[src/rtl/spi_rx_regbank.sv]
// spi_rx_regbank: receive end of the test-pattern SPI link.
// Oversamples spi_clk / spi_in / spi_en on sys_clk. Deserialises MSB-first
// WORD_W-bit words and groups WORDS_PER_SET words (A, B, C, Corr) into one
// coefficient set. Each completed set is presented with a one-cycle strobe.
//
// Ports:
//   sys_clk, rst_n      system clock, synchronous active-low reset
//   spi_clk, spi_in     raw SPI clock and serial data (asynchronous)
//   spi_en              raw active-low transfer enable (1 = idle)
//   reg_a..reg_corr     last committed set
//   set_idx             index of the last committed set (wraps 3->0)
//   set_valid           one-cycle pulse when a set is committed
//   frame_err           one-cycle pulse when a transfer aborts mid-word/mid-set
//   busy                synchronised transfer-in-progress flag
module spi_rx_regbank #(
  parameter int unsigned WORD_W        = 16,
  parameter int unsigned WORDS_PER_SET = 4,
  parameter int unsigned SYNC_STAGES   = 2
) (
  input  logic              sys_clk,
  input  logic              rst_n,
  input  logic              spi_clk,
  input  logic              spi_in,
  input  logic              spi_en,
  output logic [WORD_W-1:0] reg_a,
  output logic [WORD_W-1:0] reg_b,
  output logic [WORD_W-1:0] reg_c,
  output logic [WORD_W-1:0] reg_corr,
  output logic [1:0]        set_idx,
  output logic              set_valid,
  output logic              frame_err,
  output logic              busy
);

  localparam int unsigned BitCntW   = $clog2(WORD_W);
  localparam int unsigned WordCntW  = $clog2(WORDS_PER_SET);
  localparam int unsigned NumShadow = WORDS_PER_SET - 1;

  typedef enum logic [0:0] {StIdle, StShift} state_e;

  // Synchronisers: equal depth keeps data aligned with its clock edge.
  logic [SYNC_STAGES-1:0] clk_sync_q, clk_sync_d;
  logic [SYNC_STAGES-1:0] in_sync_q, in_sync_d;
  logic [SYNC_STAGES-1:0] en_sync_q, en_sync_d;
  logic                   spi_clk_s, spi_in_s, spi_en_s;
  logic                   clk_prev_q, clk_prev_d;

  state_e state_q, state_d;
  logic   bit_stb, shift_en, abort;

  logic [WORD_W-1:0]                  shift_q, shift_d, word_full;
  logic [BitCntW-1:0]                 bit_cnt_q, bit_cnt_d;
  logic [WordCntW-1:0]                word_cnt_q, word_cnt_d;
  logic [NumShadow-1:0][WORD_W-1:0]   shadow_q, shadow_d;
  logic [1:0]                         set_cnt_q, set_cnt_d;
  logic                               word_done, set_done;

  logic [WORD_W-1:0] reg_a_q, reg_a_d, reg_b_q, reg_b_d;
  logic [WORD_W-1:0] reg_c_q, reg_c_d, reg_corr_q, reg_corr_d;
  logic [1:0]        set_idx_q, set_idx_d;
  logic              set_valid_q, set_valid_d;
  logic              frame_err_q, frame_err_d;

  always_comb begin
    clk_sync_d = {clk_sync_q[SYNC_STAGES-2:0], spi_clk};
    in_sync_d  = {in_sync_q[SYNC_STAGES-2:0], spi_in};
    en_sync_d  = {en_sync_q[SYNC_STAGES-2:0], spi_en};
    clk_prev_d = spi_clk_s;
  end

  assign spi_clk_s = clk_sync_q[SYNC_STAGES-1];
  assign spi_in_s  = in_sync_q[SYNC_STAGES-1];
  assign spi_en_s  = en_sync_q[SYNC_STAGES-1];
  assign bit_stb   = spi_clk_s & ~clk_prev_q;

  // FSM: state register
  always_ff @(posedge sys_clk) begin
    if (!rst_n) begin
      state_q <= StIdle;
    end else begin
      state_q <= state_d;
    end
  end

  // FSM: next state
  always_comb begin
    state_d = state_q;
    unique case (state_q)
      StIdle:  if (!spi_en_s) state_d = StShift;
      StShift: if (spi_en_s)  state_d = StIdle;
      default: state_d = StIdle;
    endcase
  end

  // FSM: outputs. Shifting keys off the live enable so the first bit after
  // the enable falls is not lost; a clock edge coinciding with the enable
  // rising is treated as idle.
  always_comb begin
    shift_en = bit_stb & ~spi_en_s;
    abort    = (state_q == StShift) & spi_en_s;
  end

  // Datapath next state
  always_comb begin
    word_full   = {shift_q[WORD_W-2:0], spi_in_s};
    word_done   = shift_en && (bit_cnt_q == BitCntW'(WORD_W - 1));
    set_done    = word_done && (word_cnt_q == WordCntW'(WORDS_PER_SET - 1));

    shift_d     = shift_q;
    bit_cnt_d   = bit_cnt_q;
    word_cnt_d  = word_cnt_q;
    shadow_d    = shadow_q;
    set_cnt_d   = set_cnt_q;
    reg_a_d     = reg_a_q;
    reg_b_d     = reg_b_q;
    reg_c_d     = reg_c_q;
    reg_corr_d  = reg_corr_q;
    set_idx_d   = set_idx_q;
    set_valid_d = 1'b0;
    frame_err_d = 1'b0;

    if (abort) begin
      // Partial data is discarded; set counter and outputs are kept.
      frame_err_d = (bit_cnt_q != '0) || (word_cnt_q != '0);
      shift_d     = '0;
      bit_cnt_d   = '0;
      word_cnt_d  = '0;
      shadow_d    = '0;
    end else if (shift_en) begin
      shift_d   = word_full;
      bit_cnt_d = bit_cnt_q + 1'b1;
      if (word_done) begin
        bit_cnt_d = '0;
        if (set_done) begin
          // Last word bypasses the shadows and commits with the others.
          word_cnt_d  = '0;
          reg_a_d     = shadow_q[0];
          reg_b_d     = shadow_q[1];
          reg_c_d     = shadow_q[2];
          reg_corr_d  = word_full;
          set_idx_d   = set_cnt_q;
          set_cnt_d   = set_cnt_q + 2'd1;
          set_valid_d = 1'b1;
        end else begin
          shadow_d[word_cnt_q] = word_full;
          word_cnt_d           = word_cnt_q + 1'b1;
        end
      end
    end
  end

  always_ff @(posedge sys_clk) begin
    if (!rst_n) begin
      clk_sync_q  <= '0;
      in_sync_q   <= '0;
      en_sync_q   <= '1;  // enable resets to idle
      clk_prev_q  <= 1'b0;
      shift_q     <= '0;
      bit_cnt_q   <= '0;
      word_cnt_q  <= '0;
      shadow_q    <= '0;
      set_cnt_q   <= '0;
      reg_a_q     <= '0;
      reg_b_q     <= '0;
      reg_c_q     <= '0;
      reg_corr_q  <= '0;
      set_idx_q   <= '0;
      set_valid_q <= 1'b0;
      frame_err_q <= 1'b0;
    end else begin
      clk_sync_q  <= clk_sync_d;
      in_sync_q   <= in_sync_d;
      en_sync_q   <= en_sync_d;
      clk_prev_q  <= clk_prev_d;
      shift_q     <= shift_d;
      bit_cnt_q   <= bit_cnt_d;
      word_cnt_q  <= word_cnt_d;
      shadow_q    <= shadow_d;
      set_cnt_q   <= set_cnt_d;
      reg_a_q     <= reg_a_d;
      reg_b_q     <= reg_b_d;
      reg_c_q     <= reg_c_d;
      reg_corr_q  <= reg_corr_d;
      set_idx_q   <= set_idx_d;
      set_valid_q <= set_valid_d;
      frame_err_q <= frame_err_d;
    end
  end

  assign reg_a     = reg_a_q;
  assign reg_b     = reg_b_q;
  assign reg_c     = reg_c_q;
  assign reg_corr  = reg_corr_q;
  assign set_idx   = set_idx_q;
  assign set_valid = set_valid_q;
  assign frame_err = frame_err_q;
  assign busy      = ~spi_en_s;

endmodule

[config.mk]
export PLATFORM = ihp-sg13g2
export DESIGN_NAME = spi_rx_regbank
export DESIGN_NICKNAME = d
export VERILOG_FILES = /design/src/rtl/spi_rx_regbank.sv
export SDC_FILE = /design/constraint.sdc
export NUM_CORES = 1
export LEC_CHECK = 0
export BUFFER_PORTS_ARGS = -buffer_cell sg13g2_buf_2
export CAP_MARGIN = 0
export CORE_MARGIN = 25
export CORE_UTILIZATION = 40
export DETAILED_ROUTE_END_ITERATION = 10
export GPL_TIMING_DRIVEN = 1
export PLACE_DENSITY_LB_ADDON = 0.25
export SETUP_SLACK_MARGIN = 0.1
export SLEW_MARGIN = 20
export SYNTH_ARGS = -nofsm -noshare
export SYNTH_HDL_FRONTEND = slang
export SYNTH_SLANG_ARGS = --single-unit
[constraint.sdc]
create_clock -name sys_clk -period 1.4 [get_ports sys_clk]
set_clock_uncertainty 0.15 [all_clocks]
set_input_delay 0 -clock sys_clk [delete_from_list [all_inputs] [get_ports sys_clk]]
set_output_delay 0 -clock sys_clk [all_outputs]
set_load 0.02 [all_outputs]
==> out/results.ini, run 1 <==
[status]
status=complete, but fails checks
violations=max-fanout violations

[synthesis]
netlist_area_mm2=0.01156
synth.distinct_cells=25
synth_top_area_frac=0.6230
synth_seq_cells=147
ys_top_cells_by_area=dfrbpq_1, nand2_1, nand3_1
ys_seq_area_frac=0.6230
syn_area_per_cell_um2=17.81
synthCells=649
synth_top_cell_by_area=dfrbpq_1
synthTopCellsByCount=nand2_1, dfrbpq_1, nand3_1
synth.most_common_cell=nand2_1
synth_top_flop_cell=dfrbpq_1
ys_warn_count=1

[critical_path]
crit_type=flip-flop to flip-flop
startpoint=bit_cnt_q[0]
timing.rr.start=bit_cnt_q[0]
critPathSlowestCell=or4_1
reg2reg_depth=7
cp_num_buf_inv=3
rr_endpoint=shadow_q[39]
arrival_ns=1.45
critPathRequiredTime_ns=1.50
critPathMaxStageDelay_ns=0.23
worstSetupStartpointType=flip-flop
reg2reg_slack_ns=0.05
cp_top_family=simple AND/OR/NAND/NOR gates
endpoint_kind=flip-flop
worstPathMaxFanout=8
worstPathCellList=buf_2 > nand4_1 > buf_1 > or4_1 > buf_4 > nand2_1 > a21oi_1

[global_route]
grt_pass1_vias=5441
grt_start_max_net_pins=17
antenna_found_initial=0
grt_pass1_wl_um=34790
overflow=0
grt_use_total=0.06234

[final_layout]
num-nets-final=1002
n_antenna_cell=0
final_area_mm2=0.01648
area_growth_syn_to_layout_pct=42.54
n_fill_cell=1500
drive_above_1_share=0.2321

[place]
hpwlAfterDp_um=15730
gp_congestion=0.5048
io_buffers=73
dpl_cell_area_mm2=0.01359

[routing]
drt_iter0_markers=218
ant_nets=0
via_count=5207
totalWireLength_um=22860
drc=0
routed_via_density=5.166
wire_per_inst_um=22.68
drtPass1Iterations=4

[die]
fp.dieH_um=220.0
io_pins=74
die_area_mm2=0.04840
tap_cells=0
start_util=0.4102
die_w_um=220.0
core_area_mm2=0.02818
row_count=44

[worst_hold_path]
worst_hold_path_type=input pin to flip-flop
min_path_cells=4
min_to=reg_b[4]
worstHoldStart=rst_n

[timing]
max_slew_margin=0.9037
hold_slack_ns=0.1111
max_freq_ghz=0.7387
worstMarginPinSlew_ns=0.2414
post-route-min-period_ns=1.354
drv_slew=0
hold_viol=0
post-route-period-util=0.9669
setup_viol=0
rsz0062_at_grt=true
tns_ns=0
drv_fanout=1

[pwr]
total_leakage_power_nw=849.3
powerDensity_mw_per_mm2=653.8
vdd_ir_drop_max_mv=20.19

[clock_network]
clk_latency_ns=0.37
cts_buffers=49
tritoncts=built
clk_pin_slew_ns=0.03
cts_sinks=147
clockRootBuffer=buf_8
htree_levels=5
cts_max_path_buffers=3

[job]
drv_cap=0

==> logic make-up (layout without fill, tap and decap cells) <==
| kind of cell | count (synthesis) | after routing | synth area share |
|---|---|---|---|
| other cells | 1 | 147 | 0.0006278 |
| buf+inv | 60 | 273 | 0.04991 |
| compound gates | 132 | 132 | 0.1036 |
| xor+xnor | 6 | 6 | 0.007534 |
| simple gates | 302 | 302 | 0.2138 |
| mux | 1 | 1 | 0.001570 |
| flops | 147 | 147 | 0.6230 |
==> placed cells by master, fill, tap and decap left out, types with 9 or more instances in the layout <==
master	n
a21oi_1	53
a21oi_2	12
buf_1	56
buf_16	32
buf_2	103
buf_8	49
dfrbpq_1	146
dlygate4sd3_1	9
inv_1	16
nand2_1	173
nand2_2	22
nand3_1	68
o21ai_1	67
tiehi	147
==> worst min-delay path, cell delays in order <==
cell and delay [ns]:
dlygate4sd3_1 0.36, buf_2 0.12, nand2_1 0.06, o21ai_1 0.05
==> layout make-up <==
class	count	area [um^2]	share of cell area
Multi-Input combinational cell	441	3908	0.2372
Sequential cell	147	7203	0.4372
Clock inverter	13	70.76	0.004295
Timing Repair Buffer	208	2707	0.1643
Inverter	3	16.33	0.0009911
Tie cell	147	1067	0.06475
Clock buffer	49	1504	0.09129
==> per-layer routing <==
layer	track usage	wire length, um	vias to the layer above
Metal1	-	-	2849
Metal2	0.1533	12390	2274
Metal3	0.1014	9937	84
Metal4	0	535	0
Metal5	0	0	-
==> where the power goes <==
| part | internal (mW) | switching [mW] |
|---|---|---|
| clock | 3.41 | 1.48 |
| combinational | 0.0523 | 0.124 |
| sequential | 5.69 | 0.00357 |
| total | 9.16 | 1.61 |
==> repair_timing <==
| action | 4_1_cts | 5_1_grt |
|---|---|---|
| setup buffers | 11 | 18 |
| gates cloned | 0 | 0 |
| endpoints found under the hold margin | 58 | 0 |
| resized for setup | 58 | 67 |
| hold buffers | 9 | 0 |
| endpoints found under the setup margin | 96 | 137 |
| pin swaps | 15 | 39 |
==> through the flow <==
step	worst slack [ns]	cells	total power, mW	util
after floorplan	0.1041	795	5.845	-
after global placement	0.001760	908	5.890	0.4823
after detailed placement	-0.04984	908	5.890	0.4823
after CTS	0.06420	990	10.81	0.5592
after global routing	-0.02575	1008	11.05	0.5847
final	0.04627	1008	10.77	0.5847
==> state kept, by name, indices dropped and copies added, names as in the netlist, 2 cells and up <==
name and count:
shadow_q 48, reg_a 16, reg_b 16, reg_c 16, reg_corr 16, shift_q 15
bit_cnt_q 4, clk_sync_q 2, en_sync_q 2, in_sync_q 2, set_cnt_q 2, set_idx 2
word_cnt_q 2
==> worst max path at each step <==
| stage | end | slack (ns) | depth (start not counted) |
|---|---|---|---|
| 6_report | shadow_q[39] | 0.05 | 7 |
| 2_1_floorplan | shadow_q[21] | 0.10 | 6 |
| 3_3_place_gp | reg_a[6] | 0.002 | 6 |
| 3_5_place_dp | reg_a[6] | -0.05 | 6 |
| 5_1_grt | shadow_q[31] | -0.03 | 8 |
| 4_1_cts | shadow_q[16] | 0.06 | 8 |
Note: power is estimated with default switching activity, not from simulation.
==> inputs of run 2 (changes only) <==
--- a/config.mk
+++ b/config.mk
@@ -9,6 +9,7 @@
 export CAP_MARGIN = 0
 export CORE_MARGIN = 25
 export CORE_UTILIZATION = 40
+export CTS_BUF_LIST = sg13g2_buf_16
 export DETAILED_ROUTE_END_ITERATION = 10
 export GPL_TIMING_DRIVEN = 1
 export PLACE_DENSITY_LB_ADDON = 0.25
==> run 2 against run 1 <==
- the flow still finishes with violations (max-fanout violations)
- sequential share of layout area fell by 1.3 points
- cell area rose by 3.2%
- critical path type unchanged
- largest cell class unchanged
- flip-flop and latch count did not move
- register-to-register slack got worse by 0.02 ns
==> out/results.ini, run 2 (synthesis gave the netlist of run 1 again) <==
[status]
status=complete, but fails checks  ; unchanged
violations=max-fanout violations  ; unchanged

[critical_path]
reg2reg_depth=8  ; was 7
worstPathMaxFanout=8  ; unchanged
timing.rr.start=bit_cnt_q[1]  ; was bit_cnt_q[0]
cp_top_family=simple AND/OR/NAND/NOR gates  ; unchanged
critPathSlowestCell=nor4_2  ; was or4_1
worstSetupStartpointType=flip-flop  ; unchanged
reg2reg_slack_ns=0.02  ; was 0.05 ns
crit_type=flip-flop to flip-flop  ; unchanged
arrival_ns=1.38  ; was 1.45 ns
endpoint_kind=flip-flop  ; unchanged
rr_endpoint=shadow_q[26]  ; was shadow_q[39]
startpoint=bit_cnt_q[1]  ; was bit_cnt_q[0]
critPathRequiredTime_ns=1.41  ; was 1.50 ns
crit_end=shadow_q[26]  ; was shadow_q[39]
cp_num_cells=8  ; was 7
critPathMaxStageDelay_ns=0.21  ; was 0.23 ns
worstPathCellList=nand4_1 > buf_1 > buf_1 > buf_2 > nor4_2 > buf_8 > nand2_2 > a21oi_2  ; was buf_2 > nand4_1 > buf_1 > or4_1 > buf_4 > nand2_1 > a21oi_1
cp_num_buf_inv=4  ; was 3
cp_common_cell=buf_1

[pwr]
seqPwrFrac=0.448  ; was 0.529
clockPowerShare=0.539  ; was 0.455
power_switching_mw=1.894  ; was 1.612 mW
pwr-share-comb=0.013  ; was 0.016
swShare=0.1488  ; was 0.1496
vdd_ir_drop_max_mv=18.02  ; was 20.19 mV
powerDensity_mw_per_mm2=748.8  ; was 653.8 mW/mm^2
p_total_mw=12.73  ; was 10.77 mW
total_leakage_power_nw=835.5  ; was 849.3 nW
p_int_mw=10.83  ; was 9.159 mW

[routing]
totalWireLength_um=22900  ; was 22,860 um
wire_per_inst_um=22.85  ; was 22.68 um
via_count=5181  ; was 5,207
drt_iter0_markers=212  ; was 218
drc=0  ; unchanged
drtPass1Iterations=4  ; unchanged
routed_via_density=5.171  ; was 5.166
ant_nets=0  ; unchanged

[timing]
post-route-period-util=0.9824  ; was 0.9669
max_freq_ghz=0.7271  ; was 0.7387 GHz
post-route-min-period_ns=1.375  ; was 1.354 ns
max_slew_margin=0.9054  ; was 0.9037
worstMarginPinSlew_ns=0.2373  ; was 0.2414 ns
drv_slew=0  ; unchanged
setup_viol=0  ; unchanged
hold_viol=0  ; unchanged
tns_ns=0  ; unchanged
drv_fanout=1  ; unchanged
rsz0062_at_grt=true  ; unchanged

[clock_network]
htree_levels=5  ; unchanged
cts_buffers=49  ; unchanged
clockRootBuffer=buf_16  ; was buf_8
tritoncts=built  ; unchanged
clk_latency_ns=0.29  ; was 0.37 ns
clk_pin_slew_ns=0.02  ; was 0.03 ns
cts_max_path_buffers=3  ; unchanged
cts_sinks=147  ; unchanged

[die]
tap_cells=0  ; unchanged
io_pins=74  ; unchanged
fp.dieH_um=220.0  ; unchanged
die_w_um=220.0  ; unchanged
row_count=44  ; unchanged
core_area_mm2=0.02818  ; unchanged
start_util=0.4102  ; unchanged
die_area_mm2=0.04840  ; unchanged

[global_route]
grt_use_total=0.06270  ; was 0.06234
grt_start_max_net_pins=17  ; unchanged
overflow=0  ; unchanged
grt_pass1_wl_um=35020  ; was 34,790 um
grt_pass1_vias=5451  ; was 5,441
antenna_found_initial=0  ; unchanged

[final_layout]
final_cell_mix=nand2_1, dfrbpq_1, tiehi, buf_2, nand3_1  ; was nand2_1, tiehi, dfrbpq_1, buf_2, nand3_1
final_common_cell=nand2_1  ; unchanged
area_growth_syn_to_layout_pct=47.04  ; was 42.54%
drive_above_1_share=0.2525  ; was 0.2321
n_antenna_cell=0  ; unchanged
largest_reg_flops=48  ; unchanged
regMostFlops=shadow_q  ; unchanged
num-nets-final=996  ; was 1,002

[worst_hold_path]
min_path_cells=3  ; was 4
worst_hold_path_type=input pin to flip-flop  ; unchanged

[job]
drv_cap=0  ; unchanged

[place]
hpwlAfterDp_um=15730  ; unchanged
gp_congestion=0.5048  ; unchanged
io_buffers=73  ; unchanged

-- run 2: power groups by stage --
stage          combinational [mW]  sequential [mW]  clock, mW
6_report                    0.167             5.71       6.86
5_1_grt                     0.191             5.70       7.12
4_1_cts                     0.154             5.71       6.91
3_5_place_dp                0.145             5.74          0
3_3_place_gp                0.145             5.74          0
2_1_floorplan               0.102             5.74          0
-- run 2: worst min-delay path: cells and delay by family --
kind	cells	cell delay, ns
buffers and inverters	2	0.43
and+or+nand+nor	1	0.06
-- run 2: layout make-up --
type	count	area [um^2]
fill	1433	11180
sequential	147	7201
multi-input combinational	441	4012
timing repair buffer	202	2408
clock buffer	49	2223
tie	147	1067
clock inverter	13	70.76
inverter	3	16.33
-- run 2: worst min-delay path by stage --
stage / endpoint / slack [ns] / from
after floorplan: clk_sync_q[0] / -0.06 / spi_clk
after CTS: in_sync_q[0] / 0.07 / spi_in
after global routing: clk_sync_q[0] / 0.11 / spi_clk
after global placement: in_sync_q[0] / 0.006 / spi_in
after detailed placement: in_sync_q[0] / 0.008 / spi_in
final: clk_sync_q[0] / 0.10 / spi_clk
-- run 2: stage by stage --
step	hold slack, ns	instance area [um^2]	utilization	setup WS (ns)	instances
3_5_place_dp	0.007506	13590	0.4823	-0.04984	908
6_report	0.1048	17000	0.6031	0.02459	1002
4_1_cts	0.07288	16280	0.5776	0.07000	986
3_3_place_gp	0.006258	13590	0.4823	0.001760	908
5_1_grt	0.1069	17000	0.6031	-0.05174	1002
2_1_floorplan	-0.05872	12620	-	0.1041	795
-- run 2: routing by layer --
layer | GRT usage | up-vias | routed length (um)
Metal2 | 0.1551 | 2277 | 12650
Metal3 | 0.1013 | 58 | 9894
Metal5 | 0 | - | 0
Metal4 | 0 | 0 | 350
Metal1 | - | 2846 | -
-- run 2: timing repair --
item	CTS	global route
gates resized for setup	47	83
setup buffers	12	16
hold buffers	4	0
setup endpoints to repair	95	134
hold endpoints to repair	24	0
pin swaps	12	41
==> inputs of run 3 (changes only) <==
==> constraint.sdc (replaced) <==
create_clock -name sys_clk -period 1.2 [get_ports sys_clk]
set_clock_uncertainty 0.15 [all_clocks]
set_input_delay 0 -clock sys_clk [delete_from_list [all_inputs] [get_ports sys_clk]]
set_output_delay 0 -clock sys_clk [all_outputs]
set_load 0.02 [all_outputs]
==> run 3 against run 2 <==
- clock power up 17%
- die area unchanged
- sequential share of layout area down 2.8 points
- the run ends with max-fanout violations, negative setup slack unresolved
- first-iteration DRC count up 16%
- highest routed layer is now Metal5
- flip-flop and latch count unchanged
- utilization up 4.3 points
- combinational power up 59%
- largest cell class unchanged
- cell count up 4.1%
- fmax up 1.2%
- register-to-register slack worse by 0.18 ns
- via count up 4.1%
==> out/results.ini, run 3 (synthesis gave the netlist of run 1 again) <==
[status]
status=complete, but fails checks  ; unchanged
violations=max-fanout violations, negative setup slack  ; was max-fanout violations

[timing]
setup_viol=120  ; was 0
hold_slack_ns=0.09366  ; was 0.1048 ns
rsz0062_at_grt=true  ; unchanged
max_slew_margin=0.8877  ; was 0.9054
worstMarginPinSlew_ns=0.2817  ; was 0.2373 ns
tns_ns=-9.228  ; was 0 ns
drv_slew=0  ; unchanged
post-route-min-period_ns=1.359  ; was 1.375 ns
post-route-period-util=1.133  ; was 0.9824
max_freq_ghz=0.7356  ; was 0.7271 GHz
drv_fanout=1  ; unchanged
hold_viol=0  ; unchanged
layout_setup_ws_ns=-0.1594  ; was 0.02459 ns

[die]
start_util=0.4102  ; unchanged
die_w_um=220.0  ; unchanged
io_pins=74  ; unchanged
die_area_mm2=0.04840  ; unchanged
core_area_mm2=0.02818  ; unchanged
tap_cells=0  ; unchanged
fp.dieH_um=220.0  ; unchanged
row_count=44  ; unchanged

[critical_path]
endpoint_kind=flip-flop  ; unchanged
timing.rr.start=word_cnt_q[0]  ; was bit_cnt_q[1]
crit_type=flip-flop to flip-flop  ; unchanged
critPathRequiredTime_ns=1.21  ; was 1.41 ns
arrival_ns=1.37  ; was 1.38 ns
worstPathMaxFanout=4  ; was 8
reg2reg_depth=8  ; unchanged
worstSetupStartpointType=flip-flop  ; unchanged
startpoint=word_cnt_q[0]  ; was bit_cnt_q[1]

[pwr]
p_total_mw=14.94  ; was 12.73 mW
vdd_ir_drop_max_mv=13.41  ; was 18.02 mV
powerDensity_mw_per_mm2=821.0  ; was 748.8 mW/mm^2
total_leakage_power_nw=800.3  ; was 835.5 nW

[final_layout]
largest_reg_flops=48  ; unchanged
n_antenna_cell=0  ; unchanged
num-nets-final=1037  ; was 996
fin_cells=1043  ; was 1,002
area_growth_syn_to_layout_pct=57.46  ; was 47.04%
final_area_mm2=0.01820  ; was 0.01700 mm^2
final_cell_mix=tiehi, dfrbpq_1, nand2_1, buf_2, buf_1  ; was nand2_1, dfrbpq_1, tiehi, buf_2, nand3_1
seqCellArea_mm2=0.007210  ; was 0.007201 mm^2
multi_input_area_mm2=0.004322  ; was 0.004012 mm^2
drive_above_1_share=0.3404  ; was 0.2525
n_fill_cell=1309  ; was 1,433
final_common_cell=tiehi  ; was nand2_1
regMostFlops=shadow_q  ; unchanged

[clock_network]
cts_sinks=147  ; unchanged
cts_buffers=49  ; unchanged
cts_max_path_buffers=3  ; unchanged
clockRootBuffer=buf_16  ; unchanged
clk_latency_ns=0.29  ; about the same
clk_pin_slew_ns=0.02  ; about the same
tritoncts=built  ; unchanged
htree_levels=5  ; unchanged

[place]
gp_congestion=0.5073  ; was 0.5048
io_buffers=73  ; unchanged
hpwlAfterDp_um=16730  ; was 15,730 um
dp.cells=953  ; was 908
dpl_cell_area_mm2=0.01422  ; was 0.01359 mm^2

[routing]
ant_nets=0  ; unchanged
wire_per_inst_um=24.39  ; was 22.85 um
totalWireLength_um=25440  ; was 22,900 um
routed_via_density=5.173  ; was 5.171
drt_iter0_markers=245  ; was 212
via_count=5395  ; was 5,181
drtPass1Iterations=4  ; unchanged
drc=0  ; unchanged

[job]
drv_cap=0  ; unchanged

[global_route]
grt_pass1_wl_um=36630  ; was 35,020 um
grt_use_total=0.06663  ; was 0.06270
overflow=0  ; unchanged
grt_start_max_net_pins=17  ; unchanged
grt_pass1_vias=5506  ; was 5,451
antenna_found_initial=0  ; unchanged

[worst_hold_path]
min_path_cells=3  ; unchanged
worst_hold_path_type=input pin to flip-flop  ; unchanged
worstHoldStart=spi_en  ; was spi_clk

==> run 3: worst paths after layout <==
check	end	slack, ns
worst min register to register	in_sync_q[1]	0.11
worst max register to register	shadow_q[16]	-0.16
worst min-delay path	en_sync_q[0]	0.09
worst max-delay path	shadow_q[16]	-0.16
==> run 3: worst max-delay path, cell delays in order (launching register included) <==
cell and delay, ns:
dfrbpq_1 0.19, nand4_1 0.17, buf_1 0.11, buf_2 0.09
nor4_2 0.18, buf_8 0.14, buf_8 0.08, nand2_2 0.05
a21oi_2 0.07
==> run 3: repair_timing <==
action | CTS | global route
setup buffers | 9 | 14
gates resized for setup | 90 | 121
setup endpoints to repair | 136 | 137
endpoints found under the hold margin | 14 | 0
pin swaps | 33 | 52
hold buffers | 5 | 0
==> run 3: metal layers <==
metal	up-vias	global-route usage	routed length, um
Metal3	95	0.1049	10480
Metal4	2	0	782
Metal1	2936	-	-
Metal2	2362	0.1683	14180
Metal5	-	0	7
==> run 3: power breakdown <==
group / switching [mW] / internal [mW]
Combinational: 0.170 / 0.0956
Sequential: 0.00503 / 6.65
Clock: 2.08 / 5.94
Total: 2.25 / 12.7
==> run 3: area by class of cell <==
cell class,instances,share of cell area
Clock buffer,49,0.1221
Clock inverter,13,0.003888
Inverter,3,0.001196
Multi-Input combinational cell,441,0.2374
Sequential cell,147,0.3961
Tie cell,147,0.05861
Timing Repair Buffer,243,0.1806
==> run 3: stage by stage <==
step / setup slack, ns / util
floorplan: -0.08099 / -
global placement: -0.07653 / 0.5045
detailed placement: -0.1303 / 0.5048
CTS: -0.05327 / 0.6145
global route: -0.1906 / 0.6459
finish: -0.1594 / 0.6459
